<file path="src/rtl/display_pkg.sv">
// ============================================================================
// display_pkg : display codes and widths shared by the scanner and converter
// Rev 1.0
// ============================================================================
`default_nettype none

package display_pkg;

  localparam int ANCHO_COD    = 5;
  localparam int ANCHO_NIBBLE = 4;

  localparam logic [ANCHO_COD-1:0] COD_BLANCO = 5'b10000;
  localparam logic [ANCHO_COD-1:0] COD_GUION  = 5'b10001;

  function automatic logic [ANCHO_COD-1:0] cod_dato(input logic [ANCHO_NIBBLE-1:0] nib);
    return {1'b0, nib};
  endfunction

endpackage

`default_nettype wire

</file>
<file path="src/rtl/divisor_tick.sv">
// ============================================================================
// divisor_tick : free-running prescaler 0..DIV-1 with a wrap strobe
// Rev 1.0
// ============================================================================
`default_nettype none

module divisor_tick #(
  parameter int DIV = 50000,
  parameter int PW  = (DIV > 1) ? $clog2(DIV) : 1
) (
  input  logic          clk,
  input  logic          rst_n,
  output logic [PW-1:0] presc,
  output logic          tick
);

  localparam logic [PW-1:0] c_presc_max = PW'(DIV - 1);

  assign tick = (presc == c_presc_max);

  always_ff @(posedge clk or negedge rst_n) begin
    if (!rst_n) begin
      presc <= '0;
    end else if (tick) begin
      presc <= '0;
    end else begin
      presc <= presc + PW'(1);
    end
  end

endmodule

`default_nettype wire

</file>
<file path="src/rtl/barrido_display.sv">
// ============================================================================
// barrido_display : N-digit 7-segment scanner with frame-aligned double buffer
// Rev 1.0
// ============================================================================
`default_nettype none

module barrido_display
  import display_pkg::*;
#(
  parameter int N_DIGITOS    = 4,
  parameter int DIV_REFRESCO = 50000
) (
  input  logic                              clk,
  input  logic                              rst_n,
  input  logic [ANCHO_NIBBLE*N_DIGITOS-1:0] datos,
  input  logic                              cargar,
  input  logic                              blank_ceros,
  input  logic                              error,
  output logic [ANCHO_COD-1:0]              hex,
  output logic [N_DIGITOS-1:0]              anodos,
  output logic                              pendiente
);

  localparam int IW = $clog2(N_DIGITOS);
  localparam int PW = $clog2(DIV_REFRESCO);
  localparam int DW = ANCHO_NIBBLE * N_DIGITOS;

  localparam logic [IW-1:0]        c_idx_max   = IW'(N_DIGITOS - 1);
  localparam logic [PW-1:0]        c_presc_max = PW'(DIV_REFRESCO - 1);
  localparam logic [N_DIGITOS-1:0] c_uno       = N_DIGITOS'(1);

  logic [PW-1:0]           w_presc;
  logic                    w_tick;
  logic                    w_frontera;
  logic [IW-1:0]           r_idx;
  logic [IW-1:0]           w_idx_sig;
  logic [DW-1:0]           r_entrada;
  logic [DW-1:0]           r_visible;
  logic [DW-1:0]           w_visible_sig;
  logic                    r_pendiente;
  logic [ANCHO_NIBBLE-1:0] w_nib;
  logic                    w_ceros;
  logic [ANCHO_COD-1:0]    w_cod;
  logic [N_DIGITOS-1:0]    w_anod;

  divisor_tick #(
    .DIV (DIV_REFRESCO),
    .PW  (PW)
  ) u_divisor (
    .clk   (clk),
    .rst_n (rst_n),
    .presc (w_presc),
    .tick  (w_tick)
  );

  assign w_frontera = w_tick && (r_idx == c_idx_max);
  assign pendiente  = r_pendiente;

  always_comb begin
    w_idx_sig = r_idx;
    if (w_tick) begin
      w_idx_sig = (r_idx == c_idx_max) ? '0 : r_idx + IW'(1);
    end
  end

  // Outputs are built from the buffer state of the next cycle so digit 0 of a new frame shows new data.
  always_comb begin
    w_visible_sig = r_visible;
    if (w_frontera) begin
      if (cargar) begin
        w_visible_sig = datos;
      end else if (r_pendiente) begin
        w_visible_sig = r_entrada;
      end
    end
  end

  always_comb begin
    w_nib   = '0;
    w_ceros = 1'b1;
    for (int j = 0; j < N_DIGITOS; j++) begin
      if (IW'(j) == w_idx_sig) begin
        w_nib = w_visible_sig[j*ANCHO_NIBBLE +: ANCHO_NIBBLE];
      end
      if (IW'(j) >= w_idx_sig && w_visible_sig[j*ANCHO_NIBBLE +: ANCHO_NIBBLE] != '0) begin
        w_ceros = 1'b0;
      end
    end

    if (error) begin
      w_cod = COD_GUION;
    end else if (blank_ceros && (w_idx_sig != '0) && w_ceros) begin
      w_cod = COD_BLANCO;
    end else begin
      w_cod = cod_dato(w_nib);
    end

    // Prescaler about to wrap: next cycle opens a slot with all anodes off.
    if (w_presc == c_presc_max) begin
      w_anod = '1;
    end else begin
      w_anod = ~(c_uno << w_idx_sig);
    end
  end

  always_ff @(posedge clk or negedge rst_n) begin
    if (!rst_n) begin
      r_idx  <= '0;
      hex    <= COD_BLANCO;
      anodos <= '1;
    end else begin
      r_idx  <= w_idx_sig;
      hex    <= w_cod;
      anodos <= w_anod;
    end
  end

  always_ff @(posedge clk or negedge rst_n) begin
    if (!rst_n) begin
      r_entrada   <= '0;
      r_visible   <= '0;
      r_pendiente <= 1'b0;
    end else if (w_frontera) begin
      if (cargar) begin
        r_entrada <= datos;
      end
      r_visible   <= w_visible_sig;
      r_pendiente <= 1'b0;
    end else if (cargar) begin
      r_entrada   <= datos;
      r_pendiente <= 1'b1;
    end
  end

endmodule

`default_nettype wire

</file>
<file path="config.mk">
export PLATFORM = asap7
export DESIGN_NAME = barrido_display
export DESIGN_NICKNAME = d
export VERILOG_FILES = /design/src/rtl/display_pkg.sv /design/src/rtl/divisor_tick.sv /design/src/rtl/barrido_display.sv
export SDC_FILE = /design/constraint.sdc
export NUM_CORES = 1
export LEC_CHECK = 0
export BUFFER_PORTS_ARGS = -buffer_cell BUFx2_ASAP7_75t_R
export CAP_MARGIN = 20
export CORE_MARGIN = 1
export CORE_UTILIZATION = 29
export CORNER = TC
export DETAILED_ROUTE_END_ITERATION = 7
export PLACE_DENSITY = 0.49
export SLEW_MARGIN = 25
export SYNTH_ARGS = -nofsm -noshare
export SYNTH_HDL_FRONTEND = slang
export SYNTH_HIERARCHICAL = 1
export SYNTH_MINIMUM_KEEP_SIZE = 0
export SYNTH_SLANG_ARGS = --single-unit
</file>
<file path="constraint.sdc">
# times in ps, capacitances in fF
create_clock -name clk -period 450 [get_ports clk]
set_clock_uncertainty 15 [all_clocks]
set_input_delay 45 -clock clk [delete_from_list [all_inputs] [get_ports clk]]
set_output_delay 45 -clock clk [all_outputs]
set_load 1 [all_outputs]
</file>
# Yosys cells after proc, flatten, opt, wreduce, memory -nomap -nowiden
# Cells that the tools add are included.
op_classes:
  mux: 19
  order_cmp: 3
  n_bitwise: 1
  n_reduce_logical: 13
  shifts: 1
  n_addsub: 2
  n_eq_ne: 5
ops:
  columns: ["operator", "n"]
  rows:
  - ["two-way mux 16 bit", 4]
  - ["two-way mux 4 bit", 5]
  - ["adder 16 x 1 -> 16 bit (second input constant)", 1]
  - ["== test 16 bit (second input constant)", 1]
  - ["nonzero test 4 bit", 4]
  - ["two-way mux 5 bit", 2]
  - ["logical AND 1 bit", 6]
  - ["two-way mux 1 bit", 6]
  - ["== test 2 bit (first input constant)", 2]
  - ["greater-or-equal comparator 1 x 2 -> 1 bit (first input constant)", 2]
  - ["two-way mux 2 bit", 2]
  - ["inverter 4 bit", 1]
  - ["nonzero test 2 bit", 2]
  - ["<< shifter 1 x 2 -> 4 bit (first input constant)", 1]
  - ["adder 2 x 1 -> 2 bit (second input constant)", 1]
  - ["== test 1 x 2 -> 1 bit (first input constant)", 1]
  - ["== test 2 bit (second input constant)", 1]
  - ["greater-or-equal comparator 2 bit (first input constant)", 1]
  - ["zero test 2 bit", 1]
word_totals:
  wordCells: 51
  regBits: 60
  input_bits: 21

# Depth between registers and ports, before layout
# Gate-level depths: netlist of the first run.
logic_depth:
  word_depth: 12
  ltp_mapped: 10
  depth_no_buf: 10

# Hierarchy
# The synthesis of the first run kept the hierarchy.
modules_own_cells:
  columns: ["module", "area_per_inst_um2", "n_inst", "cells_per_inst"]
  rows:
  - ["barrido_display", 33.301, 1, 218]
  - ["divisor_tick", 11.460, 1, 75]

# Worst setup path before layout of the first run
# No wires, ideal clock.
synth_path:
  path_type: "register -> register"
  start: "reg u_divisor.presc[0]"
  end: "reg hex[0]"
  setup_ps: 18.9
  required_time_ps: 416.1
  path_slack_ps: 47.7
  path_buffers: 0
  period_less_slack_ps: 402.3
  stages_incl_launch_ff: 9
  arrival_time_ps: 368.4
  cell_sequence: "DFFASRHQNx1 OR4x2 OR4x2 INVx1 INVx2 OR3x1 NAND2x1 AND4x1 OA33x2"
synth_between:
  elab_chain_len: 12
  elab_cells_between_ends: 31
synth_lines:
  columns: ["item", "line", "rtl"]
  rows:
  - ["start, declared", "divisor_tick.sv:13", "output logic [PW-1:0] presc,"]
  - ["start signal, assigned", "divisor_tick.sv:27", "presc <= presc + PW'(1);"]
  - ["== test 16 bit *", "divisor_tick.sv:19", "assign tick = (presc == c_presc_max);"]
  - ["via w_tick", "barrido_display.sv:33", "logic w_tick;"]
  - ["logical AND 1 bit", "barrido_display.sv:56", "assign w_frontera = w_tick && (r_idx == c_idx_max);"]
  - ["two-way mux 16 bit", "barrido_display.sv:69", "if (w_frontera) begin"]
  - ["nonzero test 4 bit", "barrido_display.sv:85", "if (IW'(j) >= w_idx_sig && w_visible_sig[j*ANCHO_NIBBLE +: ANCHO_NIBBLE] != '0) begin"]
  - ["logical AND 1 bit", "barrido_display.sv:85", null]
  - ["two-way mux 1 bit (4 in a row)", "barrido_display.sv:85", null]
  - ["logical AND 1 bit", "barrido_display.sv:92", "end else if (blank_ceros && (w_idx_sig != '0) && w_ceros) begin"]
  - ["two-way mux 5 bit *", "barrido_display.sv:92", null]
  - ["two-way mux 5 bit *", "barrido_display.sv:90", "if (error) begin"]
  - ["via w_cod[0]", "barrido_display.sv:43", "logic [ANCHO_COD-1:0] w_cod;"]
  - ["end signal, assigned", "barrido_display.sv:113", "hex <= w_cod;"]
  - ["end, declared", "barrido_display.sv:19", "output logic [ANCHO_COD-1:0] hex,"]
# Mark *: on every way through the listed nets, which the timed path passes. The rest lies on a longest branch.
# A chain may end at the register's enable or synchronous reset.

# Worst setup path after layout of the first run
layout_path:
  start: "reg u_divisor.presc[1]"
  end: "reg hex[2]"
# The elaborated chain is that of the path after synthesis.

==> impl_metrics.json, run 1 <==
{
  "drc": 0,
  "p_per_area_nw_per_um2": 4870,
  "layout-drive-gt1-share": 0.329,
  "r2r-start": "u_divisor/presc[1]$_DFF_PN0_",
  "port_buffers": 30,
  "design_area_sq_um": 53.5,
  "fin_crit_ps": 426,
  "antenna_cells": 0,
  "grt_first_pass_wirelength_mm": 1.33,
  "grt_overflow_total": 0,
  "cts_max_level": 3,
  "synthFlopType": "DFFASRHQNx1",
  "drv_cap": 0,
  "post-cts-setup-buffers": 0,
  "ios": 31,
  "path_max_fanout": 18,
  "start_kind": "flop",
  "status": "finished, final reports clean",
  "cp_cell_sequence": "OR4x2 > OR4x2 > INVx1 > INVx2 > AO211x2 > BUFx3 > NAND2x1 > AO31x2 > AO22x2",
  "max_freq_mhz": 2350,
  "place_hpwl_microns": 604,
  "grt_max_degree": 45,
  "preCtsSetupSlack_ps": 31.1,
  "hold_class": "in -> async",
  "cp.required_ps": 478,
  "yosysUniqueCellTypes": 36,
  "max_slew_margin": 0.333,
  "r2r_cells": 9,
  "yosys_register_bits": 60,
  "async_flop_share": 1.00,
  "die_h_microns": 14.4,
  "ys_warn_count": 33,
  "dr_wl_m3_microns": 354,
  "vias_per_cell": 5.76,
  "placed_cell_area_sq_um": 51.3,
  "p_leak_uw": 0.0368,
  "arrival_ps": 454,
  "grt_pass1_vias": 2718,
  "rsz0062_at_grt": "false",
  "gp_congestion": 0.536,
  "drv_slew": 0,
  "max_stage_delay_ps": 72,
  "fillerInstances": 761,
  "multiInputGateArea_sq_um": 18.3,
  "ys_seq_area_frac": 0.508,
  "syn-instance-count": 293,
  "area_growth_pct": 19.6,
  "end_kind": "flop",
  "setup_ws_ps": 24.1,
  "postRouteAntennaNets": 0,
  "crit_slowest_cell": "DFFASRHQNx1",
  "hold_slack_ps": 6.24,
  "syn_area_per_cell_sq_um": 0.153,
  "clk_latency_ps": 61,
  "core_sq_um": 150,
  "clk_path_buf_depth": 2,
  "drt_iter0_markers": 61,
  "cts_buffers": 9,
  "hold_viol": 0,
  "critPathLaunch": "u_divisor/presc[1]$_DFF_PN0_",
  "rows": 45,
  "ir_worst_vdd_mv": 1.05,
  "fin_crit_sh": 0.947,
  "wl_microns": 815,
  "dieWidth_microns": 14.4,
  "fin_nets": 421,
  "wl_m4_microns": 53,
  "cts-resized-gates": 0,
  "seq_area_sq_um": 22.7,
  "crit_path_frequent_cell": "OR4x2",
  "netlist_area_sq_um": 44.8,
  "wl_m2_microns": 375,
  "tightest_slew_ps": 213,
  "setup_tns_ps": 0,
  "grt.total_usage": 0.0509,
  "worstSetupPathType": "reg -> reg",
  "vias": 2827,
  "cts_sinks": 60,
  "setup_viol_count_final": 0,
  "drt-pass1-iter-count": 4,
  "clockRootBuffer": "BUFx4",
  "dieArea_sq_um": 208,
  "post_drt_wl_per_cell_microns": 1.66,
  "cts_tree": "done",
  "start_util": 0.298,
  "clkTransAtPathRegs_ps": 18
}
## per-stage QoR
| stage | instances | util | total power (uW) |
|---|---|---|---|
| finish | 491 | 0.356 | 261 |
| floorplan | 351 | - | 156 |
| global route | 491 | 0.356 | 271 |
| CTS | 491 | 0.356 | 264 |
| global placement | 465 | 0.341 | 163 |
| detailed placement | 465 | 0.341 | 163 |
## cells by family after synthesis
logic type / after synthesis / share of synthesized area
AND/OR/NAND/NOR: 113 / 0.236
flip-flops: 60 / 0.508
buffers and inverters: 58 / 0.0808
AO/OA/AOI/OAI: 52 / 0.144
XOR/XNOR: 8 / 0.0290
other: 2 / 0.00195
## path summary, 6_finish.rpt
path | to | slack (ps)
max | hex[2]$_DFF_PN0_ | 24
min | u_divisor/presc[3]$_DFF_PN0_ | 6
max reg2reg | hex[2]$_DFF_PN0_ | 24
min reg2reg | r_entrada[0]$_DFFE_PN0P_ | 53
max in group asynchronous | r_visible[2]$_DFFE_PN0P_ | 303
min in group clk | r_entrada[14]$_DFFE_PN0P_ | 7
## critical path, delay by kind of cell (launching register included)
kind	cells	cell delay, ps
flops	1	72
compound gates	3	97
simple gates	3	126
buf+inv	3	91
## layout by cell type (no fill, tap or decap), types with 6 or more instances in the layout
cell type and n:
BUFx3 10, NAND2x1 19, AO31x2 6, OR3x1 11
OR4x1 7, DFFASRHQNx1 60, OR2x2 16, AND3x1 12
AND2x2 12, XNOR2x2 6, INVx1 38, OA21x2 9
BUFx2 46, AO21x1 22, BUFx4 9, TIEHIx1 60
NOR2x1 20
## state kept, by name, indices dropped and copies added, names as in the netlist
name,cells
r_visible,16
anodos,4
hex,5
u_divisor/presc,16
r_idx,2
r_entrada,16
pendiente,1
## area by class of cell
class | instances | area share
repair buffers | 54 | 0.0763
inverters | 42 | 0.0354
multi-input cells | 173 | 0.342
clock buffers | 12 | 0.0232
well taps | 90 | 0.0490
tie cells | 60 | 0.0490
flip-flops and latches | 60 | 0.425
## power by group
group,total (uW),switching (uW),leakage (uW),internal [uW]
Combinational,33.2,18.3,0.0249,14.9
Sequential,128,3.89,0.0104,124
Clock,99.1,51.6,0.00145,47.6
Total,261,73.8,0.0368,187
## routing by layer
metal  global-route usage  part of all wire
M2                  0.123              0.46
M3                 0.0868              0.43
M4                 0.0201             0.065
M5                 0.0223             0.038
M6                      0                 0
M7                      0                 0
## synth_stat cells, types with 2 or more instances
master / number / area share
OAI21x1: 5 / 0.013
AND5x1: 3 / 0.0078
NAND2x1: 19 / 0.037
OR4x2: 2 / 0.0052
INVx2: 4 / 0.0052
OR3x1: 11 / 0.021
AND4x1: 5 / 0.011
TIEHIx1: 2 / 0.0020
XNOR2x2: 6 / 0.021
INVx1: 38 / 0.037
OA211x2: 2 / 0.0052
AO22x2: 2 / 0.0065
BUFx3: 2 / 0.0039
OA21x2: 9 / 0.021
DFFASRHQNx1: 60 / 0.51
AO31x2: 6 / 0.031
BUFx6f: 2 / 0.0065
OR4x1: 7 / 0.016
AOI211x1: 2 / 0.0078
AO21x1: 22 / 0.043
OR2x2: 16 / 0.031
NAND2x2: 3 / 0.0098
AND2x2: 12 / 0.023
AND3x1: 12 / 0.023
BUFx2: 10 / 0.016
BUFx12f: 2 / 0.012
NOR2x1: 20 / 0.039
## repair_timing
item                       in CTS  in global routing
hold buffers                   14                  0
hold endpoints to repair       14                  0
setup endpoints to repair       0                  0
(Power assumes the default switching activity.)
==> run 2, diff against run 1 <==
Settings changed: MAX_ROUTING_LAYER from default to M5.
==> impl_metrics.json, run 2 (synthesis gave the netlist of run 1 again) <==
{
  "rsz0062_at_grt": "false",
  "setup_viol_count_final": 0,
  "design_area_sq_um": 54.2,
  "grt.total_usage": 0.0666,
  "antenna_cells": 0,
  "drt-pass1-iter-count": 3,
  "path_max_fanout": 18,
  "core_sq_um": 150,
  "wl_microns": 801,
  "fin_crit_ps": 425,
  "p_per_area_nw_per_um2": 5390,
  "fin_crit_sh": 0.944,
  "r2r-start": "u_divisor/presc[1]$_DFF_PN0_",
  "port_buffers": 30,
  "dieWidth_microns": 14.4,
  "grt_overflow_total": 0,
  "clkTransAtPathRegs_ps": 19,
  "drv_cap": 0,
  "cts_tree": "done",
  "final_cell_mix": "DFFASRHQNx1, TIEHIx1, BUFx2",
  "fin_cells": 494,
  "fin_nets": 421,
  "hold_slack_ps": 3.03,
  "gp_congestion": 0.562,
  "max_slew_margin": 0.331,
  "power_frac_clock": 0.448,
  "r2r_setup_slack_ps": 25,
  "start_kind": "flop",
  "drc": 0,
  "pwr-share-comb": 0.114,
  "dieArea_sq_um": 208,
  "grt_max_degree": 45,
  "vias": 2854,
  "clk_latency_ps": 61,
  "post-cts-setup-buffers": 0,
  "cts_sinks": 60,
  "vias_per_cell": 5.78,
  "start_util": 0.298,
  "postRouteAntennaNets": 0,
  "clk_path_buf_depth": 2,
  "ir_worst_vdd_mv": 1.26,
  "power.internal_uw": 216,
  "place_hpwl_microns": 593,
  "final_util": 0.361,
  "power_frac_seq": 0.439,
  "area_growth_pct": 21.0,
  "setup_tns_ps": 0,
  "arrival_ps": 454,
  "die_h_microns": 14.4,
  "switching_share": 0.261,
  "hold_viol": 0,
  "grt_first_pass_wirelength_mm": 1.32,
  "cts_buffers": 9,
  "timing.rr.end": "hex[1]$_DFF_PN0_",
  "drv_slew": 0,
  "reg.largest.list": "r_entrada x16, r_visible x16, u_divisor/presc x16",
  "placed_cell_area_sq_um": 51.3,
  "layout-drive-gt1-share": 0.334,
  "hold_class": "in -> async",
  "grt_pass1_vias": 2608,
  "rows": 45,
  "p_leak_uw": 0.0377,
  "cp.required_ps": 479,
  "max_freq_mhz": 2350,
  "r2r_cells": 9,
  "end_kind": "flop",
  "status": "finished, final reports clean",
  "tightest_slew_ps": 214,
  "cts_max_level": 3,
  "post_drt_wl_per_cell_microns": 1.62,
  "ios": 31,
  "place_inst": 465,
  "power_switching_uw": 76.3,
  "worstSetupPathType": "reg -> reg",
  "clockRootBuffer": "BUFx4",
  "drt_iter0_markers": 49
}
run 2: final cells by class:
| class | instances | area (sq um) |
|---|---|---|
| timing repair buffer | 54 | 4.08 |
| inverter | 42 | 1.90 |
| multi-input combinational | 173 | 18.3 |
| tap | 90 | 2.62 |
| fill | 756 | 96.1 |
| clock buffer | 15 | 1.90 |
| tie | 60 | 2.62 |
| sequential | 60 | 22.7 |
run 2: stage by stage:
stage          worst slack (ps)  total power, uW
2_1_floorplan              47.7              156
3_3_place_gp               33.6              163
3_5_place_dp               31.2              163
4_1_cts                    25.9              296
5_1_grt                    12.5              303
6_report                   25.1              292
run 2: worst max-delay path by stage:
stage,startpoint,end,slack [ps],depth (start not counted)
final,u_divisor/presc[1]$_DFF_PN0_,hex[1]$_DFF_PN0_,25,9
after global routing,u_divisor/presc[1]$_DFF_PN0_,hex[1]$_DFF_PN0_,12,9
after CTS,u_divisor/presc[1]$_DFF_PN0_,hex[1]$_DFF_PN0_,26,9
after detailed placement,u_divisor/presc[1]$_DFF_PN0_,hex[1]$_DFF_PN0_,31,9
after global placement,u_divisor/presc[1]$_DFF_PN0_,hex[0]$_DFF_PN0_,34,8
after floorplan,u_divisor/presc[0]$_DFF_PN0_,hex[0]$_DFF_PN0_,48,8
run 2: worst max-delay path, stage by stage (launching register included):
cell and delay (ps):
DFFASRHQNx1 73, OR4x2 59, OR4x2 49, INVx1 26, INVx2 24, AO211x2 53
BUFx3 40, NAND2x1 18, AO31x2 23, AO22x2 22
run 2: power groups by stage:
stage                     logic, uW  registers, uW  clock network (uW)
after floorplan                25.5            131                   0
after global placement         31.3            131                   0
after detailed placement       31.4            131                   0
after CTS                      33.5            128                 134
after global routing           35.6            128                 139
final                          33.2            128                 131
run 2: repair_timing:
action	4_1_cts	5_1_grt
resized for setup	0	0
endpoints found under the hold margin	14	0
hold buffers	14	0
run 2: metal layers:
layer / up-vias / wire (microns) / global-route usage
M2: 1588 / 360 / 0.124
M3: 127 / 350 / 0.0860
M7: - / 0 / -
M4: 27 / 58 / 0.0178
M6: 0 / 0 / -
M1: 1112 / - / -
M5: 0 / 32 / 0.0259
==> run 3, diff against run 2 <==
Settings changed: REMOVE_ABC_BUFFERS from default to 1.
==> impl_metrics.json, run 3 (synthesis gave the netlist of run 1 again) <==
{
  "fin_nets": 420,
  "status": "finished, final reports clean",
  "drv_slew": 0,
  "hold_class": "in -> reg",
  "fin_crit_ps": 412,
  "setup_viol_count_final": 0,
  "clk_latency_ps": 61,
  "drc": 0,
  "place_hpwl_microns": 599,
  "gp_congestion": 0.575,
  "preCtsSetupSlack_ps": 44.3,
  "cts_buffers": 9,
  "arrival_ps": 441,
  "grt_max_degree": 34,
  "rsz0062_at_grt": "false",
  "cts_tree": "done",
  "start_util": 0.298,
  "antenna_cells": 0,
  "power.internal_uw": 213,
  "power_switching_uw": 75.6,
  "p_leak_uw": 0.0375,
  "path_max_fanout": 7,
  "switching_share": 0.262,
  "start_kind": "flop",
  "fin_cells": 493,
  "fillerInstances": 779,
  "grt_overflow_total": 0,
  "vias": 2822,
  "max_freq_mhz": 2430,
  "p_per_area_nw_per_um2": 5330,
  "dieWidth_microns": 14.4,
  "worstSetupPathType": "reg -> reg",
  "max_slew_margin": 0.566,
  "final_util": 0.360,
  "dieArea_sq_um": 208,
  "die_h_microns": 14.4,
  "power_uw": 288,
  "clkTransAtPathRegs_ps": 20,
  "setup_ws_ps": 38.1,
  "wl_microns": 813,
  "grt_first_pass_wirelength_mm": 1.34,
  "grt_pass1_vias": 2679,
  "vias_per_cell": 5.72,
  "fin_crit_sh": 0.915,
  "ios": 31,
  "cts_sinks": 60,
  "end_kind": "flop",
  "reg.largest.list": "r_entrada x16, r_visible x16, u_divisor/presc x16",
  "pwr-share-comb": 0.117,
  "rows": 45,
  "tightest_slew_ps": 139,
  "power_frac_clock": 0.439,
  "clk_path_buf_depth": 2,
  "area_growth_pct": 20.9,
  "cts_max_level": 3,
  "ir_worst_vdd_mv": 1.15,
  "final_cell_mix": "DFFASRHQNx1, TIEHIx1, BUFx2",
  "cp.required_ps": 479,
  "power_frac_seq": 0.445,
  "layout-drive-gt1-share": 0.333,
  "postRouteAntennaNets": 0,
  "drv_cap": 0,
  "hold_viol": 0,
  "setup_tns_ps": 0,
  "drt_iter0_markers": 27,
  "port_buffers": 30,
  "clockRootBuffer": "BUFx4",
  "drt-pass1-iter-count": 3,
  "grt.total_usage": 0.0667,
  "post_drt_wl_per_cell_microns": 1.65,
  "core_sq_um": 150,
  "place_inst": 462
}
[run 3: changes by cell type in the layout (fill, tap and decap cells not counted)]
cell	previous run	this run
BUFx6f	0	2
BUFx2	45	48
BUFx8	4	2
BUFx3	10	5
BUFx10	1	2
[run 3: stage by stage]
step / hold slack [ps] / area (sq um)
after floorplan: 3.33 / 45.6
after global placement: 53.9 / 51.1
after detailed placement: 54.9 / 51.1
after CTS: 0.144 / 54.0
after global routing: 2.09 / 54.1
final: 6.71 / 54.1
[run 3: metal layers]
metal,routed length [microns],part of all wire,up-vias,GRT usage
M7,0,0,-,-
M6,0,0,0,-
M5,31,0.038,0,0.0257
M4,41,0.050,26,0.0142
M3,354,0.44,97,0.0861
M2,385,0.47,1589,0.129
M1,-,-,1110,-
[run 3: power by group through the flow]
stage / Sequential (uW) / Clock [uW] / Combinational (uW)
after floorplan: 131 / 0 / 20.5
after global placement: 131 / 0 / 31.3
after detailed placement: 131 / 0 / 31.4
after CTS: 128 / 130 / 33.7
after global routing: 128 / 136 / 35.9
final: 128 / 127 / 33.7
[run 3: final timing paths]
path	start	to	slack [ps]	cells past startpoint
worst max-delay path	u_divisor/presc[1]$_DFF_PN0_	hex[0]$_DFF_PN0_	38	8
worst min-delay path	error	hex[4]$_DFF_PN1_	7	2
worst max register to register	u_divisor/presc[1]$_DFF_PN0_	hex[0]$_DFF_PN0_	38	8
worst min register to register	r_entrada[0]$_DFFE_PN0P_	r_entrada[0]$_DFFE_PN0P_	55	2
max in group asynchronous	rst_n	u_divisor/presc[13]$_DFF_PN0_	290	4
min in group asynchronous	rst_n	r_entrada[13]$_DFFE_PN0P_	15	3
[run 3: what timing repair did]
item,in CTS,in global routing
gates resized for setup,0,0
hold buffers,15,1
endpoints found under the hold margin,36,2
setup buffers,0,0
[run 3: worst max-delay path: stages, from the launching register on]
cell and delay (ps):
DFFASRHQNx1 73, OR4x2 59, OR4x2 58, INVx1 20, INVx2 18, OR3x1 46, NAND2x1 38, AND4x1 37
OA33x2 26
[run 3: area by class of cell]
type                       count  area, sq um  share of cell area
sequential                    60         22.7               0.420
multi-input combinational    173         18.3               0.338
timing repair buffer          53         4.08              0.0755
tap                           90         2.62              0.0485
tie                           60         2.62              0.0485
inverter                      42         1.90              0.0350
clock buffer                  15         1.82              0.0337
